The PDK used here is IHP SG13G2 with a modified .lib file: the timing, capacitance and power values were changed, while the .lef, .gds and wire RC files are unchanged. All results below are for the modified .lib, and differ from what the original PDK gives.

<file path="src/rtl/fetch_stage_pkg.sv">
// ---------------------------------------------------------------------------
// fetch_stage_pkg
// Shared definitions for the instruction-fetch stage of the 5-stage MIPS core:
//   - npc_sel_e   : next-PC source encoding driven by decode
//   - PC_RESET_VAL: PC value after reset
//   - NOP_INSTR   : instruction word loaded into F/D on flush / reset
//   - branchOffset: sign-extended, word-scaled branch displacement
// ---------------------------------------------------------------------------
package fetch_stage_pkg;

  // Next-PC source selected by the instruction currently in D
  typedef enum logic [1:0] {
    NPC_SEQ = 2'b00,
    NPC_BR  = 2'b01,
    NPC_J   = 2'b10,
    NPC_JR  = 2'b11
  } npc_sel_e;

  localparam logic [31:0] PC_RESET_VAL = 32'h0000_3000;
  localparam logic [31:0] NOP_INSTR    = 32'h0000_0000;

  // Branch displacement: sext(imm16) << 2
  function automatic logic [31:0] branchOffset(input logic [15:0] imm);
    return {{14{imm[15]}}, imm, 2'b00};
  endfunction

endpackage

</file>
<file path="src/rtl/fetch_npc.sv">
// ---------------------------------------------------------------------------
// fetch_npc
// Purely combinational next-PC selection for the fetch stage.
// Ports:
//   i_pcF      : current fetch PC
//   i_pcD      : PC of the instruction in D
//   i_irIndex  : IR_D[25:0] (jump index; low 16 bits are the branch immediate)
//   i_npcSel   : next-PC source (npc_sel_e encoding)
//   i_brTaken  : branch comparison result for the instruction in D
//   i_rsFwd    : forwarded rs value, jr/jalr target
//   o_npc      : next PC (32-bit wrap-around arithmetic)
// ---------------------------------------------------------------------------
module fetch_npc
  import fetch_stage_pkg::*;
(
  input  logic [31:0] i_pcF,
  input  logic [31:0] i_pcD,
  input  logic [25:0] i_irIndex,
  input  logic [1:0]  i_npcSel,
  input  logic        i_brTaken,
  input  logic [31:0] i_rsFwd,
  output logic [31:0] o_npc
);

  logic [31:0] w_pcF4;
  logic [31:0] w_brTarget;
  logic [31:0] w_jTarget;

  // The delay slot is already in F, so a branch target is relative to PC_D+4
  assign w_pcF4     = i_pcF + 32'd4;
  assign w_brTarget = i_pcD + 32'd4 + branchOffset(i_irIndex[15:0]);
  assign w_jTarget  = {i_pcD[31:28], i_irIndex, 2'b00};

  // Source mux; a not-taken branch falls through to the sequential PC
  always_comb begin
    o_npc = w_pcF4;
    case (npc_sel_e'(i_npcSel))
      NPC_SEQ: o_npc = w_pcF4;
      NPC_BR:  o_npc = i_brTaken ? w_brTarget : w_pcF4;
      NPC_J:   o_npc = w_jTarget;
      NPC_JR:  o_npc = i_rsFwd;
      default: o_npc = w_pcF4;
    endcase
  end

endmodule

</file>
<file path="src/rtl/fetch_stage.sv">
// ---------------------------------------------------------------------------
// fetch_stage
// Instruction-fetch stage plus the F/D pipeline register of the MIPS core.
// Holds the PC, selects the next PC (via fetch_npc) from the instruction
// resolved in D, drives instruction memory and feeds decode.
//
// Parameters:
//   PC_RESET   : PC after reset
//   IMEM_BASE  : byte address of imem word 0   (FETCH_ADEL_EN builds only)
//   IMEM_WORDS : imem depth in words           (FETCH_ADEL_EN builds only)
//
// Ports:
//   clk, reset_n : rising-edge clock, asynchronous active-low reset
//   pc_en, D_en  : PC / F/D load enables from the stall controller
//   d_clr        : F/D flush, loads a NOP
//   npc_sel      : next-PC source for the instruction in D
//   br_taken     : branch outcome for the instruction in D
//   rs_fwd_D     : forwarded rs value, jr target
//   imem_addr    : fetch byte address (= PC_F)
//   imem_rdata   : combinational instruction word at imem_addr
//   PC_F         : current fetch PC
//   IR_D, PC_D   : instruction and its PC in D
//   PC8_D        : PC_D + 8, jal/jalr link value
//   exc_adel_D   : fetch address-error flag in D (FETCH_ADEL_EN only)
//
// Build option: define FETCH_ADEL_EN to flag misaligned or out-of-range
// fetches; otherwise imem_rdata passes through unchanged.
// ---------------------------------------------------------------------------
module fetch_stage
  import fetch_stage_pkg::*;
#(
  parameter logic [31:0] PC_RESET = PC_RESET_VAL
`ifdef FETCH_ADEL_EN
  ,
  parameter logic [31:0] IMEM_BASE  = 32'h0000_3000,
  parameter int unsigned IMEM_WORDS = 4096
`endif
)(
  input  logic        clk,
  input  logic        reset_n,
  input  logic        pc_en,
  input  logic        D_en,
  input  logic        d_clr,
  input  logic [1:0]  npc_sel,
  input  logic        br_taken,
  input  logic [31:0] rs_fwd_D,
  output logic [31:0] imem_addr,
  input  logic [31:0] imem_rdata,
  output logic [31:0] PC_F,
  output logic [31:0] IR_D,
  output logic [31:0] PC_D,
  output logic [31:0] PC8_D
`ifdef FETCH_ADEL_EN
  ,
  output logic        exc_adel_D
`endif
);

  logic [31:0] r_pcF;
  logic [31:0] r_irD;
  logic [31:0] r_pcD;
  logic [31:0] r_pc8D;
  logic [31:0] w_npc;
  logic [31:0] w_fetchWord;

  fetch_npc u_npc (
    .i_pcF     (r_pcF),
    .i_pcD     (r_pcD),
    .i_irIndex (r_irD[25:0]),
    .i_npcSel  (npc_sel),
    .i_brTaken (br_taken),
    .i_rsFwd   (rs_fwd_D),
    .o_npc     (w_npc)
  );

`ifdef FETCH_ADEL_EN
  // End of the valid fetch window, computed in 33 bits so it cannot wrap
  localparam logic [32:0] IMEM_END = {1'b0, IMEM_BASE} + (33'(IMEM_WORDS) << 2);

  logic w_fetchFault;
  logic r_adelD;

  assign w_fetchFault = (r_pcF[1:0] != 2'b00) ||
                        (r_pcF < IMEM_BASE) ||
                        ({1'b0, r_pcF} >= IMEM_END);
  assign w_fetchWord  = w_fetchFault ? NOP_INSTR : imem_rdata;

  // Fault flag travels with IR_D; reset and flush both clear it
  always_ff @(posedge clk or negedge reset_n) begin
    if (!reset_n) begin
      r_adelD <= 1'b0;
    end else if (D_en) begin
      r_adelD <= !d_clr && w_fetchFault;
    end
  end

  assign exc_adel_D = r_adelD;
`else
  assign w_fetchWord = imem_rdata;
`endif

  // PC register: a stall wins over any redirect, since the branch in D may
  // be waiting on operands that are not yet valid
  always_ff @(posedge clk or negedge reset_n) begin
    if (!reset_n) begin
      r_pcF <= PC_RESET;
    end else if (pc_en) begin
      r_pcF <= w_npc;
    end
  end

  // F/D register: while held, the fetched word is dropped and refetched
  // from the held PC on the next cycle
  always_ff @(posedge clk or negedge reset_n) begin
    if (!reset_n) begin
      r_irD  <= NOP_INSTR;
      r_pcD  <= PC_RESET;
      r_pc8D <= PC_RESET + 32'd8;
    end else if (D_en) begin
      r_irD  <= d_clr ? NOP_INSTR : w_fetchWord;
      r_pcD  <= r_pcF;
      r_pc8D <= r_pcF + 32'd8;
    end
  end

  assign imem_addr = r_pcF;
  assign PC_F      = r_pcF;
  assign IR_D      = r_irD;
  assign PC_D      = r_pcD;
  assign PC8_D     = r_pc8D;

endmodule

</file>
<file path="config.mk">
export PLATFORM = ihp-sg13g2
export DESIGN_NAME = fetch_stage
export DESIGN_NICKNAME = d
export VERILOG_FILES = /design/src/rtl/fetch_stage_pkg.sv /design/src/rtl/fetch_npc.sv /design/src/rtl/fetch_stage.sv
export SDC_FILE = /design/constraint.sdc
export NUM_CORES = 1
export LEC_CHECK = 0
export ABC_AREA = 1
export BUFFER_PORTS_ARGS = -buffer_cell sg13g2_buf_2
export CORE_ASPECT_RATIO = 1.2
export CORE_MARGIN = 24
export CORE_UTILIZATION = 35
export CTS_BUF_LIST = sg13g2_buf_2 sg13g2_buf_4 sg13g2_buf_8
export CTS_CLUSTER_SIZE = 7
export DETAILED_ROUTE_END_ITERATION = 10
export GPL_TIMING_DRIVEN = 0
export LIB_FILES = /design/modified/sg13g2_stdcell_typ_1p20V_25C.lib
export SLEW_MARGIN = 20
export SYNTH_ARGS = -nofsm -noshare
export SYNTH_HDL_FRONTEND = slang
export SYNTH_HIERARCHICAL = 1
export SYNTH_SLANG_ARGS = --single-unit
</file>
<file path="constraint.sdc">
create_clock -name clk -period 3 [get_ports clk]
set_input_delay 0.6 -clock clk [delete_from_list [all_inputs] [get_ports clk]]
set_output_delay 0.6 -clock clk [all_outputs]
set_load 0.01 [all_outputs]
</file>
<file path="ihp-sg13g2_excerpts/config.mk">
# Excerpt of ihp-sg13g2/config.mk
# A value set with ?= is a default, which the design's own settings replace.
export DONT_USE_CELLS += \
sg13g2_lgcp_1 \
sg13g2_sighold \
sg13g2_slgcp_1 \
sg13g2_dfrbp_2
export IO_PLACER_V ?= Metal2
export IO_PLACER_H ?= Metal3
export CORE_MARGIN ?= 17.5
export PLACE_DENSITY ?= 0.65
export MIN_ROUTING_LAYER    ?= Metal2
export MAX_ROUTING_LAYER    ?= Metal5
</file>
<file path="ihp-sg13g2_excerpts/tech.lef">
# Excerpt of ihp-sg13g2/lef/sg13g2_tech.lef
LAYER Metal1
  TYPE ROUTING ;
  DIRECTION HORIZONTAL ;
  PITCH 0.42 ;
  WIDTH 0.16 ;
END Metal1
LAYER Metal2
  TYPE ROUTING ;
  DIRECTION VERTICAL ;
  PITCH 0.48 ;
  WIDTH 0.20 ;
END Metal2
LAYER Metal3
  TYPE ROUTING ;
  DIRECTION HORIZONTAL ;
  PITCH 0.42 ;
  WIDTH 0.20 ;
END Metal3
LAYER Metal4
  TYPE ROUTING ;
  DIRECTION VERTICAL ;
  PITCH 0.48 ;
  WIDTH 0.20 ;
END Metal4
LAYER Metal5
  TYPE ROUTING ;
  DIRECTION HORIZONTAL ;
  PITCH 0.42 ;
  WIDTH 0.20 ;
END Metal5
# Excerpt of ihp-sg13g2/lef/sg13g2_stdcell.lef
SITE CoreSite
  CLASS CORE ;
  SIZE 0.48 BY 3.78 ;
END CoreSite
</file>
<file path="ihp-sg13g2_excerpts/setRC.tcl">
# Excerpt of ihp-sg13g2/setRC.tcl
# Resistance in kohm and capacitance in pF, per um of wire. Final timing uses extracted values instead.
set_layer_rc -layer Metal2 -resistance 2.53519E-03 -capacitance 1.69121E-04
set_layer_rc -layer Metal3 -resistance 1.54329E-03 -capacitance 1.82832E-04
set_layer_rc -layer Metal4 -resistance 6.31424E-04 -capacitance 1.66454E-04
set_layer_rc -layer Metal5 -resistance 6.84051E-04 -capacitance 8.57431E-05
set_wire_rc -signal -resistance 2.07259E-03 -capacitance 1.73072E-04
set_wire_rc -clock -resistance 2.48603E-03 -capacitance 1.44812E-04
</file>
<file path="ihp-sg13g2_excerpts/modified/cells.lib">
/* Modified .lib (not the original IHP SG13G2 values) */
/* An excerpt, not the whole library; the values are the modified ones that the flow read. Cells:
   for some kinds of gate, the type with the most total area after synthesis of the first run. It
   also covers part of the worst setup path after synthesis of the first run. Delay tables are given
   for some arcs of that path, cut to the rows and columns near its slews and loads. Where several
   tables fit an arc's edges, the slowest sets its delay; tables that set no delay on this path are
   left out. The other tables are samples, cut to their first index points. Everything else is left
   out. */
/* /design/modified/sg13g2_stdcell_typ_1p20V_25C.lib (modified) */
library (sg13g2_stdcell_typ_1p20V_25C) {
  delay_model : table_lookup;
  capacitive_load_unit (1,pf);
  leakage_power_unit : "1pW";
  time_unit : "1ns";
  voltage_unit : "1V";
  nom_voltage : 1.2;
  power_lut_template (POWER_7x7ds1) {
    variable_1 : input_transition_time;
    variable_2 : total_output_net_capacitance;
  }
  lu_table_template (TIMING_DELAY_7x7ds1) {
    variable_1 : input_net_transition;
    variable_2 : total_output_net_capacitance;
  }
  power_lut_template (passive_POWER_7x1ds1) {
    variable_1 : input_transition_time;
  }
  cell (sg13g2_a21oi_1) {
    area : 9.072;
    cell_leakage_power : 113.332;
    pin (Y) {
      direction : "output";
      function : "!((A1*A2)+B1)";
      timing () {
        related_pin : "A2";
        timing_sense : negative_unate;
        timing_type : combinational;
        cell_rise (TIMING_DELAY_7x7ds1) {
          index_1 ("0.0186, 0.0966");
          index_2 ("0.001, 0.0234");
          values ( \
            "0.042308, 0.143567", \
            "0.0640059, 0.16912" \
          );
        }
      }
    }
    pin (A1) {
      direction : "input";
      capacitance : 0.00352629;
    }
    pin (A2) {
      direction : "input";
      capacitance : 0.0035679;
    }
    pin (B1) {
      direction : "input";
      capacitance : 0.0033676;
    }
  }
  cell (sg13g2_and2_1) {
    area : 9.072;
    cell_leakage_power : 86.6943;
    pin (X) {
      direction : "output";
      function : "(A*B)";
      timing () {
        related_pin : "A";
        timing_sense : positive_unate;
        timing_type : combinational;
        cell_rise (TIMING_DELAY_7x7ds1) {
          index_1 ("0.0186, 0.0966, 0.174");
          index_2 ("0.001, 0.0234");
          values ( \
            "0.0550269, 0.112118", \
            "0.0817444, 0.139643", \
            "0.0992771, 0.157862" \
          );
        }
      }
    }
    pin (A) {
      direction : "input";
      capacitance : 0.0022883;
    }
    pin (B) {
      direction : "input";
      capacitance : 0.00228251;
    }
  }
  cell (sg13g2_buf_1) {
    area : 7.2576;
    cell_leakage_power : 78.3251;
    pin (X) {
      direction : "output";
      function : "A";
      timing () {
        related_pin : "A";
        timing_sense : positive_unate;
        timing_type : combinational;
        cell_rise (TIMING_DELAY_7x7ds1) {
          index_1 ("0.0186, 0.0966");
          index_2 ("0.001, 0.0234, 0.039");
          values ( \
            "0.055665, 0.129153, 0.177958", \
            "0.0929312, 0.167135, 0.21602" \
          );
        }
      }
    }
    pin (A) {
      direction : "input";
      capacitance : 0.002535;
    }
  }
  cell (sg13g2_dfrbpq_1) {
    area : 48.9888;
    cell_leakage_power : 505.411;
    pin (Q) {
      direction : "output";
      function : "IQ";
      timing () {
        related_pin : "CLK";
        timing_sense : non_unate;
        timing_type : rising_edge;
        cell_rise (TIMING_DELAY_7x7ds1) {
          index_1 ("0.0186, 0.0966");
          index_2 ("0.0234, 0.039");
          values ( \
            "0.225987, 0.270169", \
            "0.264896, 0.309197" \
          );
        }
      }
    }
    pin (CLK) {
      direction : "input";
      capacitance : 0.00221574;
      internal_power () {
        rise_power (passive_POWER_7x1ds1) {
          index_1 ("0.0186, 0.0966, 0.174");
          values ( \
            "0.00607574, 0.00586328, 0.00587779" \
          );
        }
      }
    }
    pin (D) {
      direction : "input";
      capacitance : 0.0011357;
    }
    pin (RESET_B) {
      direction : "input";
      capacitance : 0.00406933;
    }
    ff (IQ,IQN) {
      clear : "RESET_B'";
      clocked_on : "CLK";
      next_state : "D";
    }
  }
  cell (sg13g2_inv_1) {
    area : 5.4432;
    cell_leakage_power : 63.0032;
    pin (Y) {
      direction : "output";
      function : "!(A)";
    }
    pin (A) {
      direction : "input";
      capacitance : 0.00232263;
    }
  }
  cell (sg13g2_inv_4) {
    area : 10.8864;
    pin (Y) {
      direction : "output";
      function : "!(A)";
      timing () {
        related_pin : "A";
        timing_sense : negative_unate;
        timing_type : combinational;
        cell_rise (TIMING_DELAY_7x7ds1) {
          index_1 ("0.0186, 0.0966, 0.174");
          index_2 ("0.001, 0.0936");
          values ( \
            "0.0172113, 0.0869419", \
            "0.031998, 0.130629", \
            "0.03911, 0.16515" \
          );
        }
      }
    }
    pin (A) {
      direction : "input";
      capacitance : 0.00908909;
    }
  }
  cell (sg13g2_mux2_1) {
    area : 18.144;
    cell_leakage_power : 251.266;
    pin (X) {
      direction : "output";
      function : "(!S*A0)+(S*A1)";
      timing () {
        related_pin : "A0";
        timing_sense : positive_unate;
        timing_type : combinational;
        cell_rise (TIMING_DELAY_7x7ds1) {
          index_1 ("0.0186, 0.0966");
          index_2 ("0.001, 0.0234");
          values ( \
            "0.0979808, 0.185564", \
            "0.142025, 0.230021" \
          );
        }
      }
    }
    pin (A0) {
      direction : "input";
      capacitance : 0.00280836;
    }
    pin (A1) {
      direction : "input";
      capacitance : 0.00291346;
    }
    pin (S) {
      direction : "input";
      capacitance : 0.00510081;
    }
  }
  cell (sg13g2_nand2_1) {
    area : 7.2576;
    cell_leakage_power : 51.1847;
    pin (Y) {
      direction : "output";
      function : "!(A*B)";
      timing () {
        related_pin : "B";
        timing_sense : negative_unate;
        timing_type : combinational;
        cell_rise (TIMING_DELAY_7x7ds1) {
          index_1 ("0.0186, 0.0966");
          index_2 ("0.001, 0.0234");
          values ( \
            "0.0254199, 0.0866275", \
            "0.0501471, 0.128134" \
          );
        }
      }
      internal_power () {
        related_pin : "B";
        rise_power (POWER_7x7ds1) {
          index_1 ("0.0186, 0.0966, 0.174");
          index_2 ("0.001, 0.0234");
          values ( \
            "0.00147698, 0.00158869", \
            "0.00136147, 0.00148561", \
            "0.00144956, 0.00143892" \
          );
        }
      }
    }
    pin (A) {
      direction : "input";
      capacitance : 0.00317452;
    }
    pin (B) {
      direction : "input";
      capacitance : 0.00327593;
    }
  }
  cell (sg13g2_nand3_1) {
    area : 9.072;
    pin (Y) {
      direction : "output";
      function : "!(A*B*C)";
      timing () {
        related_pin : "B";
        timing_sense : negative_unate;
        timing_type : combinational;
        cell_fall (TIMING_DELAY_7x7ds1) {
          index_1 ("0.0966, 0.174, 0.3294");
          index_2 ("0.001, 0.0234");
          values ( \
            "0.0761289, 0.214142", \
            "0.0925794, 0.244427", \
            "0.11476, 0.296186" \
          );
        }
      }
    }
    pin (A) {
      direction : "input";
      capacitance : 0.00316775;
    }
    pin (B) {
      direction : "input";
      capacitance : 0.00331044;
    }
    pin (C) {
      direction : "input";
      capacitance : 0.00327709;
    }
  }
  cell (sg13g2_nor2_1) {
    area : 7.2576;
    cell_leakage_power : 44.7787;
    pin (Y) {
      direction : "output";
      function : "!(A+B)";
    }
    pin (A) {
      direction : "input";
      capacitance : 0.00316231;
    }
    pin (B) {
      direction : "input";
      capacitance : 0.00303582;
    }
  }
  cell (sg13g2_nor2b_2) {
    area : 12.7008;
    pin (Y) {
      direction : "output";
      function : "!(A+!B_N)";
      timing () {
        related_pin : "A";
        timing_sense : negative_unate;
        timing_type : combinational;
        cell_rise (TIMING_DELAY_7x7ds1) {
          index_1 ("0.0186, 0.0966");
          index_2 ("0.001, 0.0468, 0.078");
          values ( \
            "0.0402457, 0.218663, 0.336791", \
            "0.0672099, 0.264938, 0.38325" \
          );
        }
      }
    }
    pin (A) {
      direction : "input";
      capacitance : 0.00589852;
    }
    pin (B_N) {
      direction : "input";
      capacitance : 0.00278769;
    }
  }
  cell (sg13g2_o21ai_1) {
    area : 9.072;
    cell_leakage_power : 110.177;
    pin (Y) {
      direction : "output";
      function : "!((A1+A2)*B1)";
      timing () {
        related_pin : "B1";
        timing_sense : negative_unate;
        timing_type : combinational;
        when : "(!A1 * A2)";
        cell_fall (TIMING_DELAY_7x7ds1) {
          index_1 ("0.0186, 0.0966");
          index_2 ("0.001, 0.0234");
          values ( \
            "0.0320591, 0.131692", \
            "0.0538846, 0.17315" \
          );
        }
      }
      internal_power () {
        related_pin : "B1";
        rise_power (POWER_7x7ds1) {
          index_1 ("0.0186, 0.0966");
          index_2 ("0.001, 0.0234");
          values ( \
            "0.00124282, 0.0016197", \
            "0.00113027, 0.00144649" \
          );
        }
      }
    }
    pin (A1) {
      direction : "input";
      capacitance : 0.00310183;
    }
    pin (A2) {
      direction : "input";
      capacitance : 0.00307335;
    }
    pin (B1) {
      direction : "input";
      capacitance : 0.00295286;
    }
  }
  cell (sg13g2_or2_1) {
    area : 9.072;
    cell_leakage_power : 128.682;
    pin (X) {
      direction : "output";
      function : "(A+B)";
      timing () {
        related_pin : "A";
        timing_sense : positive_unate;
        timing_type : combinational;
        cell_rise (TIMING_DELAY_7x7ds1) {
          index_1 ("0.0186, 0.0966, 0.174");
          index_2 ("0.001, 0.0234, 0.039");
          values ( \
            "0.0479117, 0.10399, 0.140908", \
            "0.0795008, 0.136024, 0.172987", \
            "0.0998725, 0.157134, 0.194063" \
          );
        }
      }
    }
    pin (A) {
      direction : "input";
      capacitance : 0.00219719;
    }
    pin (B) {
      direction : "input";
      capacitance : 0.00204444;
    }
  }
  cell (sg13g2_xnor2_1) {
    area : 14.5152;
    cell_leakage_power : 107.122;
    pin (Y) {
      direction : "output";
      function : "!(A^B)";
      timing () {
        related_pin : "A";
        timing_sense : non_unate;
        timing_type : combinational;
        cell_rise (TIMING_DELAY_7x7ds1) {
          index_1 ("0.0186, 0.0966");
          index_2 ("0.001, 0.0234, 0.039");
          values ( \
            "0.0620116, 0.212513, 0.315036", \
            "0.0934091, 0.249185, 0.352122" \
          );
        }
      }
    }
    pin (A) {
      direction : "input";
      capacitance : 0.00511583;
    }
    pin (B) {
      direction : "input";
      capacitance : 0.00463036;
    }
  }
}
</file>
Results with the modified .lib:
# Word level (Yosys, flattened, before mapping)
# Cells that the tools add are included.
[word_totals]
regBits = 128
latch_bits = 0
mem_bits_rw = 0
rom_bits = 0
output_inout_bits = 160
n_memories = 0
[op_classes]
add_sub_neg = 4
multipliers = 0
div_mod_pow = 0
magnitude_cmp = 0
n_eq_ne = 3
shifts = 0
muxes = 3
n_bitwise = 0
n_reduce_logical = 1
[op_table]
columns = ["op", "n"]
rows = [
  ["32-bit case mux with 4 select lines", 1],
  ["32-bit by 3-bit adder with 32-bit output (second input constant)", 2],
  ["32-bit 2-to-1 mux", 2],
  ["32-bit adder", 1],
  ["32-bit by 4-bit adder with 32-bit output (second input constant)", 1],
  ["2-bit equality test (second input constant)", 2],
  ["2-bit by 1-bit equality test with 1-bit output (second input constant)", 1],
  ["2-bit logical NOT", 1],
]

# Logic depth before layout (Yosys ltp)
# Gate-level depths: netlist of the first run.
[logic_depth]
depth_word = 4
ltp_mapped = 36
depth_no_buf = 36

# By module
# The synthesis of the first run kept the hierarchy.
[modules_own_cells]
columns = ["module", "n_inst", "cells_each", "area_each_um2", "seq_area_each_um2"]
rows = [
  ["fetch_stage", 1, 589, 9804.9, 6123.6],
  ["fetch_npc", 1, 535, 4753.6, 0.0],
]

# Worst setup path after synthesis of the first run
# Ideal clock, no wire load.
[synth_path]
kind = "reg-to-reg"
start = "register r_pcF[3], in the netlist PC_F[3]"
end = "register r_pcF[31], in the netlist PC_F[31]"
setup_ns = 0.129
t_arrival_ns = 2.723
required_ns = 2.871
slack_ns = 0.148
path_stages_with_launch = 36
n_path_buf = 0
cell_sequence = "dfrbpq_1 -> nand3_1 -> nor2_2 -> nand2_2 -> inv_4 -> nand2_2 -> nor2_2 -> nand2_2 -> inv_2 -> nand2_2 -> inv_4 -> nand2_2 -> nor2b_2 -> nand2_2 -> inv_4 -> nand2_2 -> nor2b_2 -> nand2_2 -> inv_4 -> nand2_2 -> nor2b_2 -> nand2_2 -> inv_4 -> nand2_2 -> nor2b_2 -> nand2_2 -> nor2_2 -> nand4_1 -> nor2_2 -> nand2_2 -> nor2_2 -> nand3_1 -> a21oi_1 -> nand2_1 -> nand2_1 -> o21ai_1"
[synth_via]
elab_chain_len = 3
[synth_rtl]
columns = ["element", "line_no", "rtl"]
rows = [
  ["start: declaration", "fetch_stage.sv:59", "logic [31:0] r_pcF;"],
  ["start signal: assignment", "fetch_stage.sv:108", "r_pcF <= w_npc;"],
  ["32-bit by 3-bit adder with 32-bit output *", "fetch_npc.sv:30", "assign w_pcF4 = i_pcF + 32'd4;"],
  ["32-bit 2-to-1 mux", "fetch_npc.sv:39", "NPC_BR: o_npc = i_brTaken ? w_brTarget : w_pcF4;"],
  ["32-bit case mux with 4 select lines *", "fetch_npc.sv:37", "case (npc_sel_e'(i_npcSel))"],
  ["via w_npc[31]", "fetch_stage.sv:63", "logic [31:0] w_npc;"],
]
# Mark *: on every way through the listed nets, which the timed path passes. The rest lies on a longest branch.
# A chain may end at the register's enable or synchronous reset.

# Worst setup path in the final report of the first run
[layout_path]
start = "register r_pcF[4], in the netlist PC_F[4]"
end = "register r_pcF[8], in the netlist PC_F[8]"
# The elaborated chain is that of the path after synthesis.

# The excerpt's cells in the synthesized netlist of the first run
[synth_cell_usage]
columns = ["cell", "n", "total_area_um2"]
rows = [
  ["dfrbpq_1", 125, 6123.6],
  ["nand2_1", 236, 1712.8],
  ["o21ai_1", 123, 1115.9],
  ["inv_1", 171, 930.8],
  ["xnor2_1", 52, 754.8],
  ["a21oi_1", 83, 753.0],
  ["buf_1", 75, 544.3],
  ["nor2_1", 67, 486.3],
  ["and2_1", 28, 254.0],
  ["nand3_1", 20, 181.4],
  ["mux2_1", 8, 145.2],
  ["nor2b_2", 5, 63.5],
  ["inv_4", 5, 54.4],
  ["or2_1", 5, 45.4],
  ["other types (13)", 121, 1393.3],
  ["total", 1124, 14558.6],
]

# Slew, load and delay along the worst setup path after synthesis of the first run
# Ideal clock, no wire load.
[synth_launch]
kind = "reg-to-reg"
launch_clk_at_ns = 0.0000
[synth_path_arcs]
columns = ["cell", "pins", "edge_in_out", "in_slew_ns", "load_cap_pF", "arc_delay_ns"]
rows = [
  ["dfrbpq_1", "CLK to Q", "rise to rise", 0.0000, 0.0323, 0.2418],
  ["nand3_1", "B to Y", "rise to fall", 0.1414, 0.0111, 0.1517],
  ["nor2_2", "B to Y", "fall to rise", 0.1260, 0.0086, 0.1122],
  ["nand2_2", "A to Y", "rise to fall", 0.0932, 0.0121, 0.0739],
  ["inv_4", "A to Y", "fall to rise", 0.0584, 0.0129, 0.0356],
  ["nand2_2", "A to Y", "rise to fall", 0.0286, 0.0088, 0.0461],
  ["nor2_2", "B to Y", "fall to rise", 0.0521, 0.0141, 0.1090],
  ["nand2_2", "A to Y", "rise to fall", 0.1049, 0.0077, 0.0654],
  ["inv_2", "A to Y", "fall to rise", 0.0482, 0.0062, 0.0336],
  ["nand2_2", "A to Y", "rise to fall", 0.0266, 0.0121, 0.0527],
  ["inv_4", "A to Y", "fall to rise", 0.0591, 0.0129, 0.0357],
  ["nand2_2", "A to Y", "rise to fall", 0.0288, 0.0104, 0.0495],
  ["(+12 left out)", "--", "--", "--", "--", "--"],
  ["nor2b_2", "A to Y", "fall to rise", 0.0542, 0.0118, 0.0968],
  ["nand2_2", "A to Y", "rise to fall", 0.0941, 0.0088, 0.0658],
  ["nor2_2", "B to Y", "fall to rise", 0.0496, 0.0087, 0.0844],
  ["nand4_1", "A to Y", "rise to fall", 0.0767, 0.0111, 0.1533],
  ["nor2_2", "B to Y", "fall to rise", 0.1554, 0.0181, 0.1735],
  ["nand2_2", "A to Y", "rise to fall", 0.1476, 0.0088, 0.0766],
  ["nor2_2", "B to Y", "fall to rise", 0.0574, 0.0087, 0.0877],
  ["nand3_1", "A to Y", "rise to fall", 0.0785, 0.0035, 0.0766],
  ["a21oi_1", "A2 to Y", "fall to rise", 0.0624, 0.0034, 0.0656],
  ["nand2_1", "B to Y", "rise to fall", 0.0456, 0.0032, 0.0508],
  ["nand2_1", "B to Y", "fall to rise", 0.0318, 0.0030, 0.0354],
  ["o21ai_1", "B1 to Y", "rise to fall", 0.0430, 0.0011, 0.0396],
]
[synth_capture]
t_arrival_ns = 2.7226
required_ns = 2.8705
slack_ns = 0.1479

Results with the modified .lib:
==> results.toml, run 1 <==
[run_status]
outcome = "finished, violations left"
violations = "max-fanout violations, negative setup slack"

[cts]
cts_buffer_depth = 3
cts-hold-fix-buffers = 0
cts.clk_slew.worst_paths_ps = 30
clk_latency_ps = 360
cts_max_level = 5
cts_tree = "done"
cts_root_buf = "buf_8"
cts_buffers = 49
cts_sinks = 125

[flow_run]
drv_cap = 0

[global_route]
grt_pass1_wl_microns = 73500
grt_antenna_before_repair = 0
grt_max_degree = 17
grt.overflow.total = 0
grt_pass1_vias = 9307
grt.total_usage = 0.106

[finish]
nets = 1710
area_delta_synth_final_pct = 34.8
antenna_cells = 0
final_cell_area_sq_um = 19600
fill_cells = 2532
layout-drive-gt1-share = 0.212

[worst_hold_path]
min_path_type = "reg -> reg"
worstHoldPathCells = 2

[critical_path]
worst_path_max_delay_cell = "dfrbpq_2"
startpoint_type = "flop"
cp-end-kind = "flop"
path_class = "reg -> reg"
ff2ff_path_depth = 39
arrival_ps = 3570
critical_path_required_ps = 3230
crit_path_frequent_cell = "buf_1"
cpPeakStageDelay_ps = 190
path_max_fanout = 2

[pwr]
ir_worst_vdd_uv = 3350
p_leak_nw = 1190
combinationalPowerShare = 0.271
p_int_mw = 2.44
swShare = 0.376
seq_power_share = 0.405
p_sw_mw = 1.47
powerDensity_nw_per_um2 = 199
total_power_mw = 3.91
clockPowerShare = 0.324

[sta]
whs_ps = 286
fanout_violations = 1
fmax_ghz = 0.299
skew_ps = 7.70
slew_violations = 0
rsz0062_at_grt = "yes"
final-hold-violation-count = 0
fin_crit_sh = 1.12
final-setup-viol-count = 12
fin_tns_setup_ps = -1740
worst_pin_slew_ps = 720
setup_slack_ps = -347
slew_headroom = 0.713
min_period_ps = 3350

[routing]
vias_per_cell = 5.83
route.detailed.drc = 0
routed_wirelength_microns = 51800
ant_nets = 0
via_count = 9548
first_pass_iters = 5
routedWlPerCell_microns = 31.6
drt-initial-drc-count = 786

[place]
globalplace.congestion = 0.554
portBuffers = 229
place_area_sq_um = 17100
place_hpwl_microns = 39400

[floorplan]
die_area_sq_um = 63600
initial_core_util = 0.357
num_rows = 58
io_pins = 232
die_h_microns = 271
taps = 0
core_area_sq_um = 40700
fp.dieW_microns = 234

[yosys]
ys_seq_area_frac = 0.421
yosysTopAreaCell = "dfrbpq_1"
syn_area_per_cell_sq_um = 13.0
synth_warnings = 4
syn_nets = 1196
ys.flop_type = "dfrbpq_1"
netlist-cell-type-count = 27
yosys_register_bits = 125
syn-cell-area_sq_um = 14600
synthCells = 1124
synth_area_leaders = "dfrbpq_1 42%, nand2_1 12%, o21ai_1 7.7%"
yosys.area.top_type_share = 0.421
-- placed cells by master, fill, tap and decap left out --
cell type / n
a21oi_1: 82
nor2_1: 64
nor2b_1: 5
inv_4: 7
or2_2: 4
nor2_2: 8
nor3_1: 1
a21oi_2: 1
a221oi_1: 21
a22oi_1: 5
a21o_1: 10
mux2_1: 8
nand3_1: 20
nor2b_2: 5
xnor2_1: 52
and2_1: 28
inv_1: 171
buf_2: 243
nand2b_1: 19
nand2_2: 13
inv_2: 7
dfrbpq_1: 121
o21ai_1: 123
and3_2: 1
buf_8: 50
nand2_1: 236
buf_4: 5
xor2_1: 13
buf_1: 289
or2_1: 5
nand4_1: 18
dfrbpq_2: 4
-- state kept, by name (all words and copies together), names as in the netlist --
name / flops
PC_F: 32
PC8_D: 32
IR_D: 32
PC_D: 29
-- final timing paths --
kind	startpoint	end	slack, ps
worst max-delay path	PC_F[4]	PC_F[8]	-350
worst min-delay path	PC8_D[8]	PC8_D[8]	290
worst max register to register	PC_F[4]	PC_F[8]	-350
worst min register to register	PC8_D[8]	PC8_D[8]	290
max in group asynchronous	reset_n	IR_D[22]	1600
min in group asynchronous	reset_n	PC_F[30]	780
-- critical path, delay by kind of cell, from the launching register on --
kind	cells	cell delay, ps
flip-flops	1	190
AO/OA/AOI/OAI	3	160
buffers and inverters	30	2340
AND/OR/NAND/NOR	6	530
-- Yosys cell counts, types with 8 or more instances --
cell	count
a21o_1	10
a21oi_1	83
a221oi_1	21
and2_1	28
buf_1	75
dfrbpq_1	125
inv_1	171
mux2_1	8
nand2_1	236
nand2_2	13
nand2b_1	19
nand3_1	20
nand4_1	18
nor2_1	67
o21ai_1	123
xnor2_1	52
xor2_1	13
-- cell type report --
class	instances	area [sq um]	area share
Sequential cell	125	6130	0.312
Timing Repair Buffer	463	3850	0.196
Multi-Input combinational cell	742	6880	0.351
Buffer	75	544	0.0277
Clock inverter	3	16.3	0.000832
Inverter	182	1040	0.0531
Clock buffer	49	1160	0.0589
-- power by group through the flow --
stage	combinational, mW	clock (mW)	sequential, mW
after floorplan	0.540	0	1.59
after global placement	0.973	0	1.61
after detailed placement	1.02	0	1.60
after CTS	1.05	1.26	1.59
after global routing	1.19	1.35	1.61
final	1.06	1.27	1.58
-- metrics by stage --
| step | util | setup slack [ps] | cells |
|---|---|---|---|
| after floorplan | - | 148 | 1124 |
| after global placement | 0.408 | -729 | 1353 |
| after detailed placement | 0.419 | -1090 | 1414 |
| after CTS | 0.476 | -72.5 | 1617 |
| after global routing | 0.482 | -541 | 1639 |
| final | 0.482 | -347 | 1639 |
-- what timing repair did --
action / in CTS / in global routing
resized for setup: 10 / 21
pin swaps: 15 / 14
setup buffers: 155 / 76
setup endpoints to repair: 20 / 25
-- metal layers --
layer | routed length [microns] | GRT usage | vias up
Metal1 | - | - | 4665
Metal2 | 25500 | 0.259 | 4425
Metal3 | 22000 | 0.163 | 458
Metal4 | 4420 | 0.0152 | 0
Metal5 | 0 | 0 | -
-- cell families (layout without fill, tap and decap cells) --
logic type,after synthesis,after routing,synth area share
xor gates and xnor gates,65,65,0.0648
AOI/OAI and AO/OA,242,242,0.162
DFF,125,125,0.421
buffers and inverters,257,772,0.108
muxes,8,8,0.00997
and+or+nand+nor,427,427,0.235
No activity file was read; power rests on OpenSTA's default activity.
==> inputs of run 2 (changes only) <==
Settings changed: CORE_ASPECT_RATIO 1.2 to not set.
Results with the modified .lib:
==> results.toml, run 2 (same netlist as run 1, synthesis figures left out) <==
[sta]
final-setup-viol-count = 6
worst_pin_slew_ps = 772
fin_tns_setup_ps = -959
slew_headroom = 0.692
whs_ps = 281
fanout_violations = 1
skew_ps = 8.78
fmax_ghz = 0.314
slew_violations = 0
fin_crit_sh = 1.06
setup_slack_ps = -182
final-hold-violation-count = 0
min_period_ps = 3180
rsz0062_at_grt = "yes"

[cts]
cts_buffers = 49
cts_max_level = 5
cts_sinks = 125
cts-hold-fix-buffers = 0
cts_tree = "done"
cts_root_buf = "buf_8"
clk_latency_ps = 360
cts_buffer_depth = 3
cts.clk_slew.worst_paths_ps = 30

[floorplan]
taps = 0
io_pins = 232
die_area_sq_um = 63500
initial_core_util = 0.357
die_h_microns = 252
num_rows = 53
core_area_sq_um = 40800
fp.dieW_microns = 252

[finish]
mostFrequentLayoutCells = "257 x buf_1, 237 x buf_2, 234 x nand2_1"
final_common_cell = "buf_1"
antenna_cells = 0
nets = 1672
layout-drive-gt1-share = 0.218
finish.utilization = 0.475
fin_cells = 1601
area_delta_synth_final_pct = 33.0

[global_route]
grt_pass1_vias = 9274
grt_pass1_wl_microns = 73900
grt.overflow.total = 0
grt.total_usage = 0.108
grt_max_degree = 17
grt_antenna_before_repair = 0

[routing]
via_count = 9283
vias_per_cell = 5.80
metal3_length_microns = 23700
top_layer_used = "Metal5"
drt-initial-drc-count = 531
routedWlPerCell_microns = 32.2
routed_wirelength_microns = 51600
route.detailed.drc = 0
first_pass_iters = 5
ant_nets = 0
routed-wl-metal4_microns = 3110
wl_metal2_microns = 24800

[place]
placedCellCount = 1415
place_hpwl_microns = 39700
globalplace.congestion = 0.573
portBuffers = 229

[pwr]
p_leak_nw = 1210
ir_worst_vdd_uv = 5920
clockPowerShare = 0.330
swShare = 0.381
p_int_mw = 2.44
combinationalPowerShare = 0.269
p_sw_mw = 1.50
powerDensity_nw_per_um2 = 204
seq_power_share = 0.401

[critical_path]
path_class = "reg -> reg"
cpPeakStageDelay_ps = 190
startpoint_type = "flop"
arrival_ps = 3410
crit_path_frequent_cell = "nand2_2"
path_max_fanout = 3
critical_path_required_ps = 3230
worst_path_max_delay_cell = "dfrbpq_2"
cp-end-kind = "flop"

[run_status]
violations = "max-fanout violations, negative setup slack"
outcome = "finished, violations left"

[worst_hold_path]
min_path_type = "reg -> reg"

[flow_run]
drv_cap = 0
==> run 2: power by group through the flow <==
stage | registers (mW) | logic [mW] | clock network [mW]
global route | 1.61 | 1.19 | 1.39
global placement | 1.60 | 0.971 | 0
floorplan | 1.59 | 0.540 | 0
detailed placement | 1.60 | 1.03 | 0
CTS | 1.58 | 1.06 | 1.30
finish | 1.58 | 1.06 | 1.30
==> run 2: worst paths after layout <==
check	from	endpoint	slack [ps]	depth (start not counted)
max in group asynchronous	reset_n	PC8_D[19]	1590	5
setup / recovery	PC_F[4]	PC_F[29]	-180	36
min in group asynchronous	reset_n	PC_F[13]	680	2
setup reg to reg	PC_F[4]	PC_F[29]	-180	36
hold reg to reg	PC8_D[5]	PC8_D[5]	280	2
hold / removal	PC8_D[5]	PC8_D[5]	280	2
==> run 2: critical path: cells and delay by family (launching register included) <==
family          cells  cell delay, ps
compound gates      3             170
buf+inv             7             320
flops               1             190
simple gates       26            2370
==> run 2: final cells by class <==
| type | count | area (sq um) |
|---|---|---|
| inverter | 182 | 1030 |
| timing repair buffer | 425 | 3570 |
| clock inverter | 3 | 16.3 |
| sequential | 125 | 6130 |
| fill | 2542 | 21400 |
| clock buffer | 49 | 1160 |
| multi-input combinational | 742 | 6910 |
| buffer | 75 | 544 |
==> run 2: per-layer routing <==
| metal | vias to the layer above | GRT usage |
|---|---|---|
| Metal5 | - | 0.000221 |
| Metal2 | 4275 | 0.255 |
| Metal3 | 400 | 0.176 |
| Metal1 | 4598 | - |
| Metal4 | 10 | 0.0109 |
==> run 2: what timing repair did <==
action                                  4_1_cts  5_1_grt
cloned                                        0        0
endpoints found under the setup margin       20       23
resized for setup                             9       20
setup buffers                               160       24
pin swaps                                    13       11
==> run 2: metrics by stage <==
step	cell area, sq um	worst slack, ps	power, mW
5_1_grt	19400	-461	4.19
4_1_cts	19400	-32.6	3.94
3_5_place_dp	17100	-1300	2.62
2_1_floorplan	14600	148	2.13
6_report	19400	-182	3.95
3_3_place_gp	16600	-871	2.57
==> inputs of run 3 (changes only) <==
Settings changed: BUFFER_PORTS_ARGS -buffer_cell sg13g2_buf_2 to not set, DONT_BUFFER_PORTS set to 1, SETUP_SLACK_MARGIN set to 0.02.
Results with the modified .lib:
==> results.toml, run 3 (same netlist as run 1, synthesis figures left out) <==
[global_route]
grt_pass1_vias = 8615
use_metal4 = 0.0139
grt.busiest_layer = "Metal2"
grtUsagemetal3 = 0.178
use_metal2 = 0.233
grt.total_usage = 0.105
grt_max_degree = 126
grt_pass1_wl_microns = 71100
grt.overflow.total = 0
grt_antenna_before_repair = 0

[cts]
cts_buffer_depth = 3
cts_root_buf = "buf_8"
cts-hold-fix-buffers = 0
clk_latency_ps = 360
cts_buffers = 49
cts.clk_slew.worst_paths_ps = 30
cts_sinks = 125
cts_tree = "done"
cts_max_level = 5

[routing]
first_pass_iters = 4
routed-wl-metal4_microns = 3150
via_count = 8399
routedWlPerCell_microns = 36.8
wl_metal2_microns = 23000
routed_wirelength_microns = 49600
ant_nets = 0
vias_per_cell = 6.24
metal3_length_microns = 23500
drt-initial-drc-count = 557
route.detailed.drc = 0

[sta]
final-setup-viol-count = 9
worst_pin_slew_ps = 799
fmax_ghz = 0.302
fanout_violations = 1
slew_headroom = 0.681
skew_ps = 12.4
min_period_ps = 3310
slew_violations = 0
setup_slack_ps = -312
final-hold-violation-count = 0
rsz0062_at_grt = "yes"
fin_crit_sh = 1.10

[floorplan]
io_pins = 232
core_area_sq_um = 40800
die_h_microns = 252
die_area_sq_um = 63500
fp.dieW_microns = 252
taps = 0
num_rows = 53
initial_core_util = 0.357

[critical_path]
crit_path_frequent_cell = "nand2_2"
startpoint_type = "flop"
cpPeakStageDelay_ps = 260
worst_path_max_delay_cell = "dfrbpq_2"
rr_startpoint = "PC_F[3]"
arrival_ps = 3540
critPathLaunch = "PC_F[3]"
path_max_fanout = 8
critical_path_required_ps = 3230
path_class = "reg -> reg"
cp-end-kind = "flop"

[finish]
regArea_sq_um = 6130
area_delta_synth_final_pct = 17.4
layout-drive-gt1-share = 0.0906
final_common_cell = "nand2_1"
fill_cells = 2608
final_cell_area_sq_um = 17100
nets = 1417
mostFrequentLayoutCells = "236 x nand2_1, 224 x buf_1, 172 x inv_1"
finish.utilization = 0.419
antenna_cells = 0
multi_input_area_sq_um = 6890

[pwr]
powerDensity_nw_per_um2 = 219
p_int_mw = 2.33
p_sw_mw = 1.41
ir_worst_vdd_uv = 2950
clockPowerShare = 0.345
swShare = 0.376
total_power_mw = 3.74
combinationalPowerShare = 0.201
seq_power_share = 0.454
p_leak_nw = 1310

[place]
place_hpwl_microns = 37300
portBuffers = 0
globalplace.congestion = 0.580
place_area_sq_um = 14800

[flow_run]
drv_cap = 0

[worst_hold_path]
holdCritStartpoint = "PC8_D[27]"
min_path_type = "reg -> reg"

[run_status]
violations = "max-fanout violations, negative setup slack"
outcome = "finished, violations left"
-- run 3: cell count changes in the layout (fill, tap and decap cells not counted), sizes merged --
cell and change:
buf -255
-- run 3: final timing paths --
kind | cells after the start | to | slack [ps]
setup reg to reg | 35 | PC_F[31] | -310
min in group asynchronous | 0 | PC8_D[27] | 360
setup / recovery | 35 | PC_F[31] | -310
hold reg to reg | 2 | PC8_D[27] | 320
hold / removal | 2 | PC8_D[27] | 320
max in group asynchronous | 0 | PC_F[14] | 2550
-- run 3: layer usage --
layer	share of wire	vias to the layer above
Metal5	0	-
Metal4	0.063	0
Metal3	0.47	365
Metal2	0.46	3946
Metal1	-	4088
-- run 3: area by class of cell --
class / instances / area share
plain buffers: 75 / 0.0319
clock buffers: 49 / 0.0676
clock inverters: 3 / 0.000956
inverters: 182 / 0.0606
multi-input cells: 742 / 0.403
flip-flops and latches: 125 / 0.359
repair buffers: 170 / 0.0771
-- run 3: through the flow --
step | setup TNS (ps) | setup WS, ps | hold WS [ps] | std cells
floorplan | 0 | 148 | 288 | 1124
global placement | -9930 | -765 | 319 | 1124
CTS | -1900 | -172 | 326 | 1400
finish | -1860 | -312 | 323 | 1346
detailed placement | -19470 | -1340 | 324 | 1162
global route | -3900 | -523 | 302 | 1346
-- run 3: worst max-delay path: cells and delay by family (launching register included) --
kind                   cells  cell delay (ps)
AO/OA/AOI/OAI              3              200
buffers and inverters      7              370
flip-flops                 1              260
AND/OR/NAND/NOR           25             2350
-- run 3: power by group through the flow --
stage / sequential [mW] / combinational, mW / clock (mW)
2_1_floorplan: 1.59 / 0.540 / 0
3_3_place_gp: 1.71 / 0.684 / 0
3_5_place_dp: 1.72 / 0.721 / 0
4_1_cts: 1.71 / 0.737 / 1.29
5_1_grt: 1.74 / 0.847 / 1.37
6_report: 1.70 / 0.753 / 1.29
-- run 3: repair_timing --
item,in CTS,in global routing
setup buffers,216,24
pin swaps,20,15
endpoints found under the setup margin,22,25
resized for setup,13,24
